===== config.mk =====
export PLATFORM = asap7
export DESIGN_NAME = bcd_mixed_radix_down_counter
export DESIGN_NICKNAME = d
export VERILOG_FILES = /design/src/rtl/bcd_mixed_radix_down_counter.sv
export SDC_FILE = /design/constraint.sdc
export NUM_CORES = 1
export LEC_CHECK = 0
export BUFFER_PORTS_ARGS = -buffer_cell BUFx2_ASAP7_75t_R
export CAP_MARGIN = 20
export CORE_ASPECT_RATIO = 1.2
export CORE_MARGIN = 1
export CORE_UTILIZATION = 40
export CORNER = BC
export DETAILED_ROUTE_END_ITERATION = 10
export HOLD_SLACK_MARGIN = 2.0
export PLACE_DENSITY = 0.77
export SKIP_LAST_GASP = 1
export SYNTH_ARGS = -nofsm -noshare
export SYNTH_HDL_FRONTEND = slang
export SYNTH_SLANG_ARGS = --single-unit

===== constraint.sdc =====
# times in ps, capacitances in fF
create_clock -name clk -period 210 [get_ports clk]
set_input_delay 21 -clock clk [delete_from_list [all_inputs] [get_ports clk]]
set_output_delay 21 -clock clk [all_outputs]
set_load 5 [all_outputs]

===== src/rtl/bcd_mixed_radix_down_counter.sv =====
// Multi-digit BCD down counter with per-digit wrap value (9 or 5).
// Parallel load, count enable, zero detect and a one-cycle expiry pulse.
module bcd_mixed_radix_down_counter #(
  parameter int unsigned           NUM_DIGITS = 4,
  parameter logic [NUM_DIGITS-1:0] WRAP5_MASK = NUM_DIGITS'(4'b0010)
) (
  input  logic                    clk,
  input  logic                    rst,
  input  logic                    en,
  input  logic                    load,
  input  logic [4*NUM_DIGITS-1:0] load_value,
  output logic [4*NUM_DIGITS-1:0] count,
  output logic                    zero,
  output logic                    done_pulse
);

  localparam int unsigned DW = 4;
  localparam int unsigned CW = DW * NUM_DIGITS;
  localparam logic [DW-1:0] DIGIT_MAX9 = 4'd9;
  localparam logic [DW-1:0] DIGIT_MAX5 = 4'd5;

  logic [CW-1:0]       count_q, count_d;
  logic                done_pulse_q, done_pulse_d;
  logic [CW-1:0]       dec_value;
  logic [CW-1:0]       load_clean;
  logic [NUM_DIGITS:0] borrow;
  logic [DW-1:0]       cur_digit;
  logic [DW-1:0]       ld_digit;
  logic                zero_c;

  // Zero detect straight off the registered count.
  always_comb begin
    zero_c = (count_q == '0);
  end

  // Borrow chain, per-digit decrement and load sanitising.
  // borrow[i] is set when every digit below i is zero, so digit i decrements.
  always_comb begin
    borrow     = '0;
    borrow[0]  = 1'b1;
    dec_value  = count_q;
    load_clean = load_value;
    cur_digit  = '0;
    ld_digit   = '0;
    for (int i = 0; i < int'(NUM_DIGITS); i++) begin
      cur_digit = count_q[DW*i +: DW];
      borrow[i+1] = borrow[i] & (cur_digit == '0);
      if (borrow[i]) begin
        if (cur_digit == '0) begin
          dec_value[DW*i +: DW] = WRAP5_MASK[i] ? DIGIT_MAX5 : DIGIT_MAX9;
        end else begin
          dec_value[DW*i +: DW] = cur_digit - 4'd1;
        end
      end
      // Non-BCD nibbles clamp to 9; tens digits 6..9 pass through unchanged.
      ld_digit = load_value[DW*i +: DW];
      if (ld_digit > DIGIT_MAX9) begin
        load_clean[DW*i +: DW] = DIGIT_MAX9;
      end
    end
  end

  // Next-state selection: load beats decrement; terminal count holds.
  always_comb begin
    count_d      = count_q;
    done_pulse_d = 1'b0;
    if (load) begin
      count_d = load_clean;
    end else if (en && !zero_c) begin
      count_d      = dec_value;
      done_pulse_d = (dec_value == '0);
    end
  end

  // State register with synchronous active-low reset.
  always_ff @(posedge clk) begin
    if (!rst) begin
      count_q      <= '0;
      done_pulse_q <= 1'b0;
    end else begin
      count_q      <= count_d;
      done_pulse_q <= done_pulse_d;
    end
  end

  assign count      = count_q;
  assign zero       = zero_c;
  assign done_pulse = done_pulse_q;

endmodule


== Yosys cells after proc, flatten, opt, wreduce, memory -nomap -nowiden ==
Index checks and enable logic that the tools add are counted.

* Bits in registers: 17
* Input port bits: 20
* Logic and storage cells: 37

* Add/sub/neg operators: 4
* Order comparisons: 4
* Mux-type cells: 13
* Bitwise logic cells: 4
* Reduce and logical (&&, ||, !) cells: 10

{| class="wikitable"
|+ Operators with widths
! operator !! count
|-
| two-way mux 4 bit || 11
|-
| logical NOT 16 bit || 2
|-
| two-way mux 16 bit || 2
|-
| > comparator 4 bit, second input constant || 4
|-
| logical NOT 4 bit || 4
|-
| subtractor 4 x 1 -> 4 bit, second input constant || 4
|-
| OR reduction 3 bit || 1
|-
| AND 1 bit || 2
|-
| inverter 1 bit || 2
|-
| nonzero test 2 bit || 1
|-
| logical AND 1 bit || 1
|-
| logical NOT 1 bit || 1
|}

== Longest topological paths before layout ==
Gate-level depths: netlist of run 1.

* Word-level depth: 6
* Gate-level depth with buffers: 8
* Gate-level depth less buffers: 5

== Worst setup path after synthesis of run 1 ==
OpenSTA, ideal clock, no wires.

* Path kind: flip-flop to flip-flop
* Start: register count_q[2] (netlist: count[2])
* End: register count_q[2] (netlist: count[2])
* Arrival: 208.6 ps
* Data required time: 199.9 ps
* Slack: -8.7 ps
* Stages on the path, launching flop included: 8
* Buffers on the path: 2
* Period minus slack after synthesis: 218.7 ps
* Path through: DFFHQNx1 -> AND5x2 -> AND5x2 -> OA21x2 -> BUFx6f -> BUFx12f -> NAND2x1 -> OA211x2

* Cells in the longest elaborated chain, start to end: 4

{| class="wikitable"
|+ Ends and longest elaborated chain
! item !! RTL line !! text
|-
| start, declared || 22 || <nowiki>logic [CW-1:0] count_q, count_d;</nowiki>
|-
| start signal, assigned || 81 || <nowiki>count_q <= count_d;</nowiki>
|-
| logical NOT 16 bit || 33 || <nowiki>zero_c = (count_q == '0);</nowiki>
|-
| net zero || 13 || <nowiki>output logic zero,</nowiki>
|-
| logical NOT 1 bit || 69 || <nowiki>end else if (en && !zero_c) begin</nowiki>
|-
| logical AND 1 bit || 69 ||
|-
| nonzero test 2 bit (no source line) || - ||
|}

The timed path passes the listed nets, and every way through them passes these cells. The select of a mux whose other input is x is not followed.
A chain may end at the register's enable or synchronous reset.

== Worst setup path in the final report of run 1 ==
* Start: register count_q[2] (netlist: count[2])
* End: output port zero

* Cells in the longest elaborated chain, start to end: 1

{| class="wikitable"
|+ Ends and longest elaborated chain
! item !! RTL line
|-
| logical NOT 16 bit || 33
|-
| end, declared || 13
|}

No other way between the ends.

==> results of run 1 <==
==> state kept, by name, summed over array words and instances, names as in the netlist <==
name,cells
count,16
done_pulse,1
==> cell families after synthesis <==
family / Yosys count / synth area share, %
simple gates: 61 / 32.4
compound gates: 43 / 24.9
buf+inv: 35 / 11.5
flops: 17 / 25.4
xor+xnor: 7 / 5.75
==> routing by layer <==
metal / up-vias / GRT usage [%]
M1: 682 / -
M2: 869 / 12.7
M3: 82 / 14.3
M4: 29 / 1.94
M5: 0 / 3.80
M6: 0 / 0
M7: - / 0
==> stage by stage <==
stage	power, mW	utilization (%)
floorplan	0.292	-
finish	0.398	52.3
global placement	0.337	51.6
global route	0.411	52.3
CTS	0.399	52.3
detailed placement	0.338	51.6
==> worst max-delay path: cells and delay by family, from the launching register on <==
family | cells | cell delay (ps)
DFF | 1 | 45
buffers and inverters | 2 | 39
and+or+nand+nor | 2 | 60
==> power by group through the flow <==
stage | clock, mW | sequential [mW] | combinational [mW]
2_1_floorplan | 0 | 0.152 | 0.140
3_3_place_gp | 0 | 0.147 | 0.190
3_5_place_dp | 0 | 0.147 | 0.191
4_1_cts | 0.0657 | 0.142 | 0.191
5_1_grt | 0.0693 | 0.143 | 0.198
6_report | 0.0656 | 0.142 | 0.191
==> path summary, 6_finish.rpt <==
path	start	to	slack (ps)	cells after the start
setup / recovery	count[2]$_SDFFE_PN0P_	zero	10	4
hold / removal	load_value[15]	count[15]$_SDFFE_PN0P_	9	2
setup reg to reg	count[2]$_SDFFE_PN0P_	count[8]$_SDFFE_PN0P_	19	6
hold reg to reg	count[8]$_SDFFE_PN0P_	count[8]$_SDFFE_PN0P_	61	2
==> cells in the final DEF, fill, tap and decap left out <==
cell,count
NOR2x1_ASAP7_75t_R,4
OA21x2_ASAP7_75t_R,15
AND2x2_ASAP7_75t_R,8
BUFx6f_ASAP7_75t_R,2
OA211x2_ASAP7_75t_R,9
XNOR2x2_ASAP7_75t_R,7
OR3x1_ASAP7_75t_R,7
NAND3x1_ASAP7_75t_R,2
AND5x2_ASAP7_75t_R,2
OAI21x1_ASAP7_75t_R,2
AND5x1_ASAP7_75t_R,5
AOI21x1_ASAP7_75t_R,4
BUFx3_ASAP7_75t_R,19
OR4x1_ASAP7_75t_R,1
AND4x1_ASAP7_75t_R,9
AOI211x1_ASAP7_75t_R,3
DFFHQNx1_ASAP7_75t_R,15
INVx1_ASAP7_75t_R,25
AND3x1_ASAP7_75t_R,11
NOR3x1_ASAP7_75t_R,2
OR2x2_ASAP7_75t_R,1
AO32x1_ASAP7_75t_R,2
OA22x2_ASAP7_75t_R,1
AO221x1_ASAP7_75t_R,1
NAND2x1_ASAP7_75t_R,9
DFFHQNx2_ASAP7_75t_R,2
AO21x1_ASAP7_75t_R,6
BUFx2_ASAP7_75t_R,41
==> layout make-up <==
| cell class | instances | area share (%) |
|---|---|---|
| multi-input cells | 111 | 49.3 |
| flip-flops and latches | 17 | 20.0 |
| repair buffers | 58 | 18.6 |
| well taps | 56 | 6.54 |
| inverters | 25 | 4.38 |
| clock buffers | 4 | 1.17 |
==> qor_table.md, run 1 <==
| Step | Metric | Value |
|:---|:---|:---|
| outcome | Outcome | complete, no violations |
| clock tree | Sink count of the clock tree | 17 |
| worst setup path | Maximum cell stage delay along the critical path | 45 ps |
| clock tree | Count of buffers added by post-CTS timing repair for setup | 0 |
| power | Internal Power | 0.255 mW |
| cells and area | Share of cells above drive strength 1 | 49.8% |
| place | GPL Wtd Cong | 0.497 |
| worst setup path | Worst Setup Path Type | reg -> out |
| place | DP Wirelength | 335 um |
| clock tree | Cell chosen for the clock root | BUFx2_ASAP7_75t_R |
| cells and area | Area used by sequential logic in the layout | 4.99 sq um |
| sta | Remaining max-slew budget at the tightest pin | 87.2% |
| yosys | Post-Synthesis Mean Instance Area | 0.120 sq um |
| yosys | Cell area after technology mapping | 19.5 sq um |
| yosys | Top-count cell post-synth | INVx1_ASAP7_75t_R |
| power | Net load switching power | 0.143 mW |
| yosys | Cell taking the most area after synthesis | DFFHQNx1_ASAP7_75t_R |
| power | VDD IR max | 2640 uV |
| min path | Worst min path class | in -> reg |
| global routing | Largest net degree at the start of global routing | 17 |
| route | Routed M4 length | 32 um |
| worst setup path | Maximum fanout along the worst path | 6 |
| cells and area | Area growth, synth to finish | 28.0% |
| worst setup path | Crit-path slowest cell | DFFHQNx2_ASAP7_75t_R |
| worst setup path | Crit. End Element | output pin |
| power | Ratio of total power to cell area | 16000 nW/um^2 |
| floorplanning | Die Height | 9.65 um |
| floorplanning | Boundary pin count | 38 |
| sta | Endpoints failing setup | 0 |
| cells and area | Non-filler instance count after layout | 271 |
| power | Portion of total power attributed to the clock network | 16.5% |
| global routing | Wire length of the first global-routing pass | 678 um |
| global routing | Vias in the first global route | 1654 |
| clock tree | Clk slew on worst S/H paths | 22 ps |
| sta | Clock Skew | 2.43 ps |
| place | Placed cell count | 267 |
| yosys | Share of Yosys cell area claimed by the top area cell type | 25.4% |
| yosys | List of most frequent post-synthesis cells | INVx1_ASAP7_75t_R, DFFHQNx1_ASAP7_75t_R, OA21x2_ASAP7_75t_R |
| yosys | Number of warnings reported in the yosys synthesis log | 1 |
| cells and area | Combined area of the multi-input logic cells | 12.3 sq um |
| route | Detailed router's first-iteration violation count | 57 |
| clock tree | Resize count post-CTS | 0 |
| global routing | Final global-route overflow total | 0 |
| global routing | Total GRT Usage | 6.75% |
| sta | Setup repair after global routing missed its margin | no |
| place | Number of buffers inserted by port buffering | 37 |
| route | Pre-antenna DRT Iters | 4 |
| clock tree | TritonCTS clock tree | done |
| yosys | Unique masters post-synth | 28 |
| sta | Worst path setup slack after routing | 9.93 ps |
| route | Routed length per placed instance | 1.51 um |
| floorplanning | Die width | 8.38 um |
| sta | Maximum frequency from static timing analysis | 5.00 GHz |
| floorplanning | Core Area | 47.8 sq um |
| run | Max-Cap Viols | 0 |
| clock tree | Maximum clock insertion buffer count | 2 |
| worst setup path | Kind of start point of the critical path | register |
| sta | Hold_ws | 8.71 ps |
| worst setup path | Cell seen most often among critical-path stages | AND5x2_ASAP7_75t_R |
| worst setup path | Required time worst endpoint | 189 ps |
| worst setup path | Critical-path cell list | AND5x2 > AND5x2 > BUFx3 > BUFx2 |
| sta | Setup TNS | 0 ps |
| route | Wire length on M3 | 209 um |
| power | Leakage power | 15.8 nW |
| clock tree | CTS H-tree depth | 1 |
| yosys | Nets in the synthesized netlist | 183 |
| yosys | Post-synthesis register bit count | 17 |
| place | Post-placement worst setup slack | 16.4 ps |
| route | Detail-routed via count per cell | 6.13 |
| worst setup path | Critical path data arrival time | 179 ps |
| power | Proportion of total power due to net switching | 35.9% |
| yosys | Share of async-settable or async-resettable flops after synthesis | 0% |
| floorplanning | Overall die area | 80.8 sq um |
| route | Highest layer used for signal routing | M5 |
| route | Via count | 1662 |
| floorplanning | Initial Util | 40.8% |
| sta | Max Slew Vio Count | 0 |
| route | Post-Route WL | 409 um |
| cells and area | Fillers | 280 |
| sta | Final Hold Viols | 0 |
| route | Post-route M2 wirelength | 140 um |
| power | Part of the total power dissipated in combinational logic | 47.8% |
| sta | Transition at the pin with the smallest max-transition slack | 41.0 ps |
| place | Placed standard-cell area | 24.7 sq um |
| route | Routed Antenna Nets | 0 |
| yosys | Synth Instances | 163 |
| clock tree | Source-to-sink clock delay at the later pin of the worst-skew pair | 33 ps |
| cells and area | Antenna cell count | 0 |
| clock tree | Inserted Clock Buffers | 3 |
| power | Part of the total power dissipated in sequential elements | 35.7% |
| yosys | Seq/Total Area, Yosys | 25.4% |
| yosys | Flip-flop cell with the highest count after synthesis | DFFHQNx1_ASAP7_75t_R |
| route | DR DRC count | 0 |
| sta | Final Cycle Share | 95.3% |
| cells and area | Final non-filler cell area | 25.0 sq um |
| cells and area | Number of nets in the layout | 236 |
| floorplanning | Floorplan row count | 28 |
| clock tree | CTS Hold Buffers Added | 0 |
| sta | Clock period minus final worst setup slack | 200 ps |
| yosys | Top area cells in the synthesized netlist | DFFHQNx1_ASAP7_75t_R, OA21x2_ASAP7_75t_R, XNOR2x2_ASAP7_75t_R |
Power figures use the tool's default switching activity.
==> run 2, diff against run 1 <==
--- a/config.mk
+++ b/config.mk
@@ -7,13 +7,15 @@
 export LEC_CHECK = 0
 export BUFFER_PORTS_ARGS = -buffer_cell BUFx2_ASAP7_75t_R
 export CAP_MARGIN = 20
+export CELL_PAD_IN_SITES_DETAIL_PLACEMENT = 0
+export CELL_PAD_IN_SITES_GLOBAL_PLACEMENT = 1
 export CORE_ASPECT_RATIO = 1.2
 export CORE_MARGIN = 1
-export CORE_UTILIZATION = 40
+export CORE_UTILIZATION = 37
 export CORNER = BC
 export DETAILED_ROUTE_END_ITERATION = 10
 export HOLD_SLACK_MARGIN = 2.0
-export PLACE_DENSITY = 0.77
+export PLACE_DENSITY = 0.88
 export SKIP_LAST_GASP = 1
 export SYNTH_ARGS = -nofsm -noshare
 export SYNTH_HDL_FRONTEND = slang
==> constraint.sdc (replaced) <==
# times in ps, capacitances in fF
create_clock -name clk -period 210 [get_ports clk]
set_input_delay 42 -clock clk [delete_from_list [all_inputs] [get_ports clk]]
set_output_delay 42 -clock clk [all_outputs]
set_load 5 [all_outputs]
==> qor_table.md, run 2 (synthesis gave the netlist of run 1 again) <==
| Step | Metric | Value |
|:---|:---|:---|
| worst setup path | Worst Setup Path Type | reg -> out |
| min path | Worst min path class | in -> reg |
| sta | Final Cycle Share | 97.4% |
| global routing | M4 demand-to-capacity share in global routing | 1.94% |
| sta | Hold_ws | 29.5 ps |
| cells and area | Share of cells above drive strength 1 | 50.9% |
| worst setup path | Kind of start point of the critical path | register |
| place | DP Wirelength | 363 um |
| worst setup path | Critical path data arrival time | 163 ps |
| power | Net load switching power | 0.146 mW |
| worst setup path | Required time worst endpoint | 168 ps |
| sta | Endpoints failing setup | 0 |
| power | Part of the total power dissipated in combinational logic | 47.9% |
| cells and area | Antenna cell count | 0 |
| global routing | Total GRT Usage | 6.73% |
| global routing | Vias in the first global route | 1648 |
| cells and area | Flip-flop count of the largest register, all copies and words added | 16 |
| power | Internal Power | 0.256 mW |
| worst setup path | Maximum fanout along the worst path | 4 |
| global routing | Final global-route overflow total | 0 |
| outcome | Outcome | complete, no violations |
| route | Routed Antenna Nets | 0 |
| clock tree | CTS H-tree depth | 1 |
| cells and area | Area growth, synth to finish | 29.9% |
| floorplanning | Boundary pin count | 38 |
| power | Leakage power | 16.1 nW |
| power | VDD IR max | 2820 uV |
| sta | Final Hold Viols | 0 |
| place | Number of buffers inserted by port buffering | 37 |
| floorplanning | Core Area | 51.6 sq um |
| sta | Max Slew Vio Count | 0 |
| sta | Clock Skew | 2.30 ps |
| clock tree | Clk slew on worst S/H paths | 23 ps |
| route | Pre-antenna DRT Iters | 3 |
| cells and area | Top library cells by usage in the layout, fill and taps aside | BUFx2_ASAP7_75t_R, INVx1_ASAP7_75t_R, BUFx3_ASAP7_75t_R |
| route | Post-Route WL | 455 um |
| power | Part of the total power dissipated in sequential elements | 35.6% |
| clock tree | Cell chosen for the clock root | BUFx2_ASAP7_75t_R |
| floorplanning | Die width | 8.63 um |
| power | Ratio of total power to cell area | 15900 nW/um^2 |
| place | GPL Wtd Cong | 0.495 |
| power | Portion of total power attributed to the clock network | 16.5% |
| clock tree | Maximum clock insertion buffer count | 2 |
| sta | Clock period minus final worst setup slack | 205 ps |
| route | Detailed router's first-iteration violation count | 12 |
| sta | Setup TNS | 0 ps |
| global routing | Wire length of the first global-routing pass | 743 um |
| sta | Maximum frequency from static timing analysis | 4.89 GHz |
| clock tree | Inserted Clock Buffers | 3 |
| cells and area | Most common cell after layout, fill and taps aside | BUFx2_ASAP7_75t_R |
| cells and area | Fillers | 304 |
| floorplanning | Floorplan row count | 29 |
| power | Proportion of total power due to net switching | 36.3% |
| run | Max-Cap Viols | 0 |
| clock tree | Source-to-sink clock delay at the later pin of the worst-skew pair | 33 ps |
| route | Via count | 1689 |
| floorplanning | Initial Util | 37.8% |
| route | Routed M4 length | 40 um |
| floorplanning | Overall die area | 85.9 sq um |
| clock tree | CTS Hold Buffers Added | 0 |
| floorplanning | Die Height | 9.95 um |
| global routing | Global routing M3 resource utilization | 13.6% |
| route | Wire length on M3 | 226 um |
| clock tree | Sink count of the clock tree | 17 |
| clock tree | TritonCTS clock tree | done |
| route | DR DRC count | 0 |
| cells and area | Final core area utilization | 49.1% |
| sta | Remaining max-slew budget at the tightest pin | 85.1% |
| global routing | Most used routing layer | M2 |
| global routing | Global routing usage on M2 | 14.7% |
| sta | Transition at the pin with the smallest max-transition slack | 47.7 ps |
| global routing | Largest net degree at the start of global routing | 16 |
| route | Post-route M2 wirelength | 171 um |
| route | Detail-routed via count per cell | 6.12 |
| route | Routed length per placed instance | 1.65 um |
| worst setup path | Crit. End Element | output pin |
| cells and area | Number of nets in the layout | 239 |
| sta | Setup repair after global routing missed its margin | no |
==> run 2: layer usage <==
| layer | vias to the layer above | part of all wire (%) |
|---|---|---|
| M1 | 688 | - |
| M2 | 890 | 38 |
| M3 | 92 | 50 |
| M4 | 19 | 8.8 |
| M5 | 0 | 3.7 |
| M6 | 0 | 0 |
| M7 | - | 0 |
==> run 2: worst max-delay path, cell delays in order (launching register included) <==
cell and delay [ps]:
DFFHQNx1_ASAP7_75t_R 46, AND4x1_ASAP7_75t_R 29, AND5x2_ASAP7_75t_R 35, BUFx4f_ASAP7_75t_R 18
==> run 2: path summary, 6_finish.rpt <==
kind                                from                      to  slack (ps)  cells past startpoint
setup / recovery  count[11]$_SDFFE_PN0P_                    zero           5                      3
setup reg to reg  count[11]$_SDFFE_PN0P_  count[13]$_SDFFE_PN0P_          14                      6
hold reg to reg    count[8]$_SDFFE_PN0P_   count[8]$_SDFFE_PN0P_          54                      1
hold / removal            load_value[15]  count[15]$_SDFFE_PN0P_          29                      2
==> run 2: area by class of cell <==
cell class,instances,area [sq um],area share (%)
clock buffers,4,0.292,1.15
inverters,25,1.09,4.32
multi-input cells,111,12.3,48.6
flip-flops and latches,17,5.00,19.7
well taps,58,1.69,6.67
repair buffers,61,4.96,19.6
==> run 2: stage by stage <==
stage	cells	worst slack (ps)	instance area, sq um	power [mW]
2_1_floorplan	163	-3.93	19.5	0.292
3_3_place_gp	271	18.1	24.9	0.338
3_5_place_dp	271	17.0	24.9	0.339
4_1_cts	276	5.67	25.3	0.402
5_1_grt	276	0.530	25.3	0.414
6_report	276	5.43	25.3	0.402
==> run 2: power by group through the flow <==
stage	sequential [mW]	combinational (mW)	clock [mW]
global placement	0.147	0.191	0
floorplan	0.152	0.140	0
global route	0.144	0.200	0.0697
detailed placement	0.147	0.192	0
finish	0.143	0.193	0.0664
CTS	0.143	0.193	0.0657
==> run 2: repair_timing <==
| item | 4_1_cts | 5_1_grt |
|---|---|---|
| setup buffers | 2 | 0 |
| setup endpoints to repair | 1 | 0 |
| gates resized for setup | 3 | 0 |
==> run 3, diff against run 2 <==
--- a/config.mk
+++ b/config.mk
@@ -11,11 +11,12 @@
 export CELL_PAD_IN_SITES_GLOBAL_PLACEMENT = 1
 export CORE_ASPECT_RATIO = 1.2
 export CORE_MARGIN = 1
-export CORE_UTILIZATION = 37
+export CORE_UTILIZATION = 40
 export CORNER = BC
 export DETAILED_ROUTE_END_ITERATION = 10
 export HOLD_SLACK_MARGIN = 2.0
-export PLACE_DENSITY = 0.88
+export PLACE_DENSITY = 0.9
+export REMOVE_ABC_BUFFERS = 1
 export SKIP_LAST_GASP = 1
 export SYNTH_ARGS = -nofsm -noshare
 export SYNTH_HDL_FRONTEND = slang
==> constraint.sdc (replaced) <==
# times in ps, capacitances in fF
create_clock -name clk -period 260 [get_ports clk]
set_input_delay 52 -clock clk [delete_from_list [all_inputs] [get_ports clk]]
set_output_delay 52 -clock clk [all_outputs]
set_load 5 [all_outputs]
==> qor_table.md, run 3 (synthesis gave the netlist of run 1 again) <==
| Step | Metric | Value |
|:---|:---|:---|
| outcome | Outcome | complete, no violations |
| global routing | Final global-route overflow total | 0 |
| route | Detail-routed via count per cell | 6.15 |
| sta | Maximum frequency from static timing analysis | 4.16 GHz |
| worst setup path | Worst Setup Path Type | reg -> out |
| clock tree | Resize count post-CTS | 0 |
| place | GPL Wtd Cong | 0.494 |
| cells and area | Most common cell after layout, fill and taps aside | BUFx2_ASAP7_75t_R |
| cells and area | Share of cells above drive strength 1 | 44.7% |
| floorplanning | Boundary pin count | 38 |
| place | Number of buffers inserted by port buffering | 37 |
| cells and area | Number of nets in the layout | 220 |
| worst setup path | Critical path data arrival time | 188 ps |
| power | Overall power consumption | 0.307 mW |
| route | Detailed router's first-iteration violation count | 30 |
| route | Post-route M2 wirelength | 157 um |
| route | Routed Antenna Nets | 0 |
| worst setup path | Crit. End Element | output pin |
| route | Pre-antenna DRT Iters | 4 |
| clock tree | Clk slew on worst S/H paths | 22 ps |
| sta | Setup repair after global routing missed its margin | no |
| power | Leakage power | 14.0 nW |
| global routing | Total GRT Usage | 6.44% |
| sta | Transition at the pin with the smallest max-transition slack | 55.7 ps |
| route | Routed M4 length | 39 um |
| power | Ratio of total power to cell area | 13100 nW/um^2 |
| sta | Final Hold Viols | 0 |
| clock tree | Source-to-sink clock delay at the later pin of the worst-skew pair | 33 ps |
| global routing | Wire length of the first global-routing pass | 648 um |
| clock tree | TritonCTS clock tree | done |
| worst setup path | Worst reg2reg path depth | 5 |
| cells and area | Fillers | 268 |
| clock tree | Inserted Clock Buffers | 3 |
| sta | Endpoints failing setup | 0 |
| power | VDD IR max | 2240 uV |
| global routing | Largest net degree at the start of global routing | 19 |
| sta | Clock Skew | 2.12 ps |
| clock tree | CTS H-tree depth | 1 |
| worst setup path | Required time worst endpoint | 208 ps |
| clock tree | Maximum clock insertion buffer count | 2 |
| global routing | Vias in the first global route | 1498 |
| floorplanning | Initial Util | 40.8% |
| clock tree | Count of buffers added by post-CTS timing repair for setup | 0 |
| cells and area | Combined area of the multi-input logic cells | 12.3 sq um |
| cells and area | Top library cells by usage in the layout, fill and taps aside | BUFx2_ASAP7_75t_R, INVx1_ASAP7_75t_R, DFFHQNx1_ASAP7_75t_R |
| worst setup path | Kind of start point of the critical path | register |
| worst setup path | Maximum fanout along the worst path | 7 |
| cells and area | Area growth, synth to finish | 20.0% |
| clock tree | Cell chosen for the clock root | BUFx2_ASAP7_75t_R |
| run | Max-Cap Viols | 0 |
| cells and area | Area used by sequential logic in the layout | 4.96 sq um |
| cells and area | Flip-flop count of the largest register, all copies and words added | 16 |
| worst setup path | Startpoint of the worst-slack reg-to-reg timing path | count[8]$_SDFFE_PN0P_ |
| route | DR DRC count | 0 |
| sta | Setup TNS | 0 ps |
| route | Wire length on M3 | 180 um |
| floorplanning | Core Area | 47.8 sq um |
| place | DP Wirelength | 312 um |
| route | Via count | 1567 |
| floorplanning | Die Height | 9.65 um |
| cells and area | Antenna cell count | 0 |
| clock tree | Sink count of the clock tree | 17 |
| sta | Clock period minus final worst setup slack | 240 ps |
| min path | Launch point of the worst hold path | load_value[15] |
| min path | Worst hold path cell count | 2 |
| worst setup path | Launch point of the critical path | count[8]$_SDFFE_PN0P_ |
| route | Post-Route WL | 400 um |
| sta | Remaining max-slew budget at the tightest pin | 82.6% |
| clock tree | CTS Hold Buffers Added | 0 |
| floorplanning | Floorplan row count | 28 |
| floorplanning | Overall die area | 80.8 sq um |
| floorplanning | Die width | 8.38 um |
| route | Routed length per placed instance | 1.57 um |
| sta | Final Cycle Share | 92.4% |
| sta | Max Slew Vio Count | 0 |
| min path | Worst min path class | in -> reg |
-- run 3: cell types whose count changed in the layout (fill, tap and decap cells not counted) --
| cell | previous run | this run |
|---|---|---|
| DFFHQNx2_ASAP7_75t_R | 3 | 0 |
| BUFx6f_ASAP7_75t_R | 2 | 0 |
| DFFHQNx1_ASAP7_75t_R | 14 | 17 |
| BUFx4f_ASAP7_75t_R | 1 | 0 |
| BUFx3_ASAP7_75t_R | 22 | 5 |
| BUFx2_ASAP7_75t_R | 40 | 41 |
-- run 3: layout make-up --
class                           count  area share [%]
Multi-Input combinational cell    111            52.6
Sequential cell                    17            21.2
Timing Repair Buffer               42            13.4
Tap cell                           56            6.97
Inverter                           25            4.67
Clock buffer                        4            1.25
-- run 3: critical path: stages, from the launching register on --
cell	delay [ps]
DFFHQNx1_ASAP7_75t_R	53
AND3x1_ASAP7_75t_R	36
AND5x2_ASAP7_75t_R	40
BUFx2_ASAP7_75t_R	24
-- run 3: path summary, 6_finish.rpt --
path / endpoint / slack (ps)
setup / recovery: zero / 20
hold / removal: count[15]$_SDFFE_PN0P_ / 40
setup reg to reg: count[5]$_SDFFE_PN0P_ / 38
hold reg to reg: count[8]$_SDFFE_PN0P_ / 53
-- run 3: where the power goes --
group          internal [mW]  switching [mW]
Clock                 0.0206          0.0324
Combinational         0.0655          0.0675
Sequential             0.108          0.0123
-- run 3: per-stage QoR --
stage	area [sq um]	instances	hold WS, ps	util, %	worst slack, ps
3_3_place_gp	23.1	251	50.4	48.4	41.0
3_5_place_dp	23.1	251	51.7	48.4	38.3
6_report	23.4	255	39.8	49.0	19.8
5_1_grt	23.4	255	38.9	49.0	13.3
4_1_cts	23.4	255	39.5	49.0	20.1
2_1_floorplan	18.4	153	48.6	-	19.7
-- run 3: per-layer routing --
metal | GRT usage [%] | share of wire, %
M7 | 0 | 0
M2 | 13.9 | 39
M3 | 12.2 | 45
M4 | 2.05 | 9.8
M6 | 0 | 0
M5 | 3.42 | 5.8
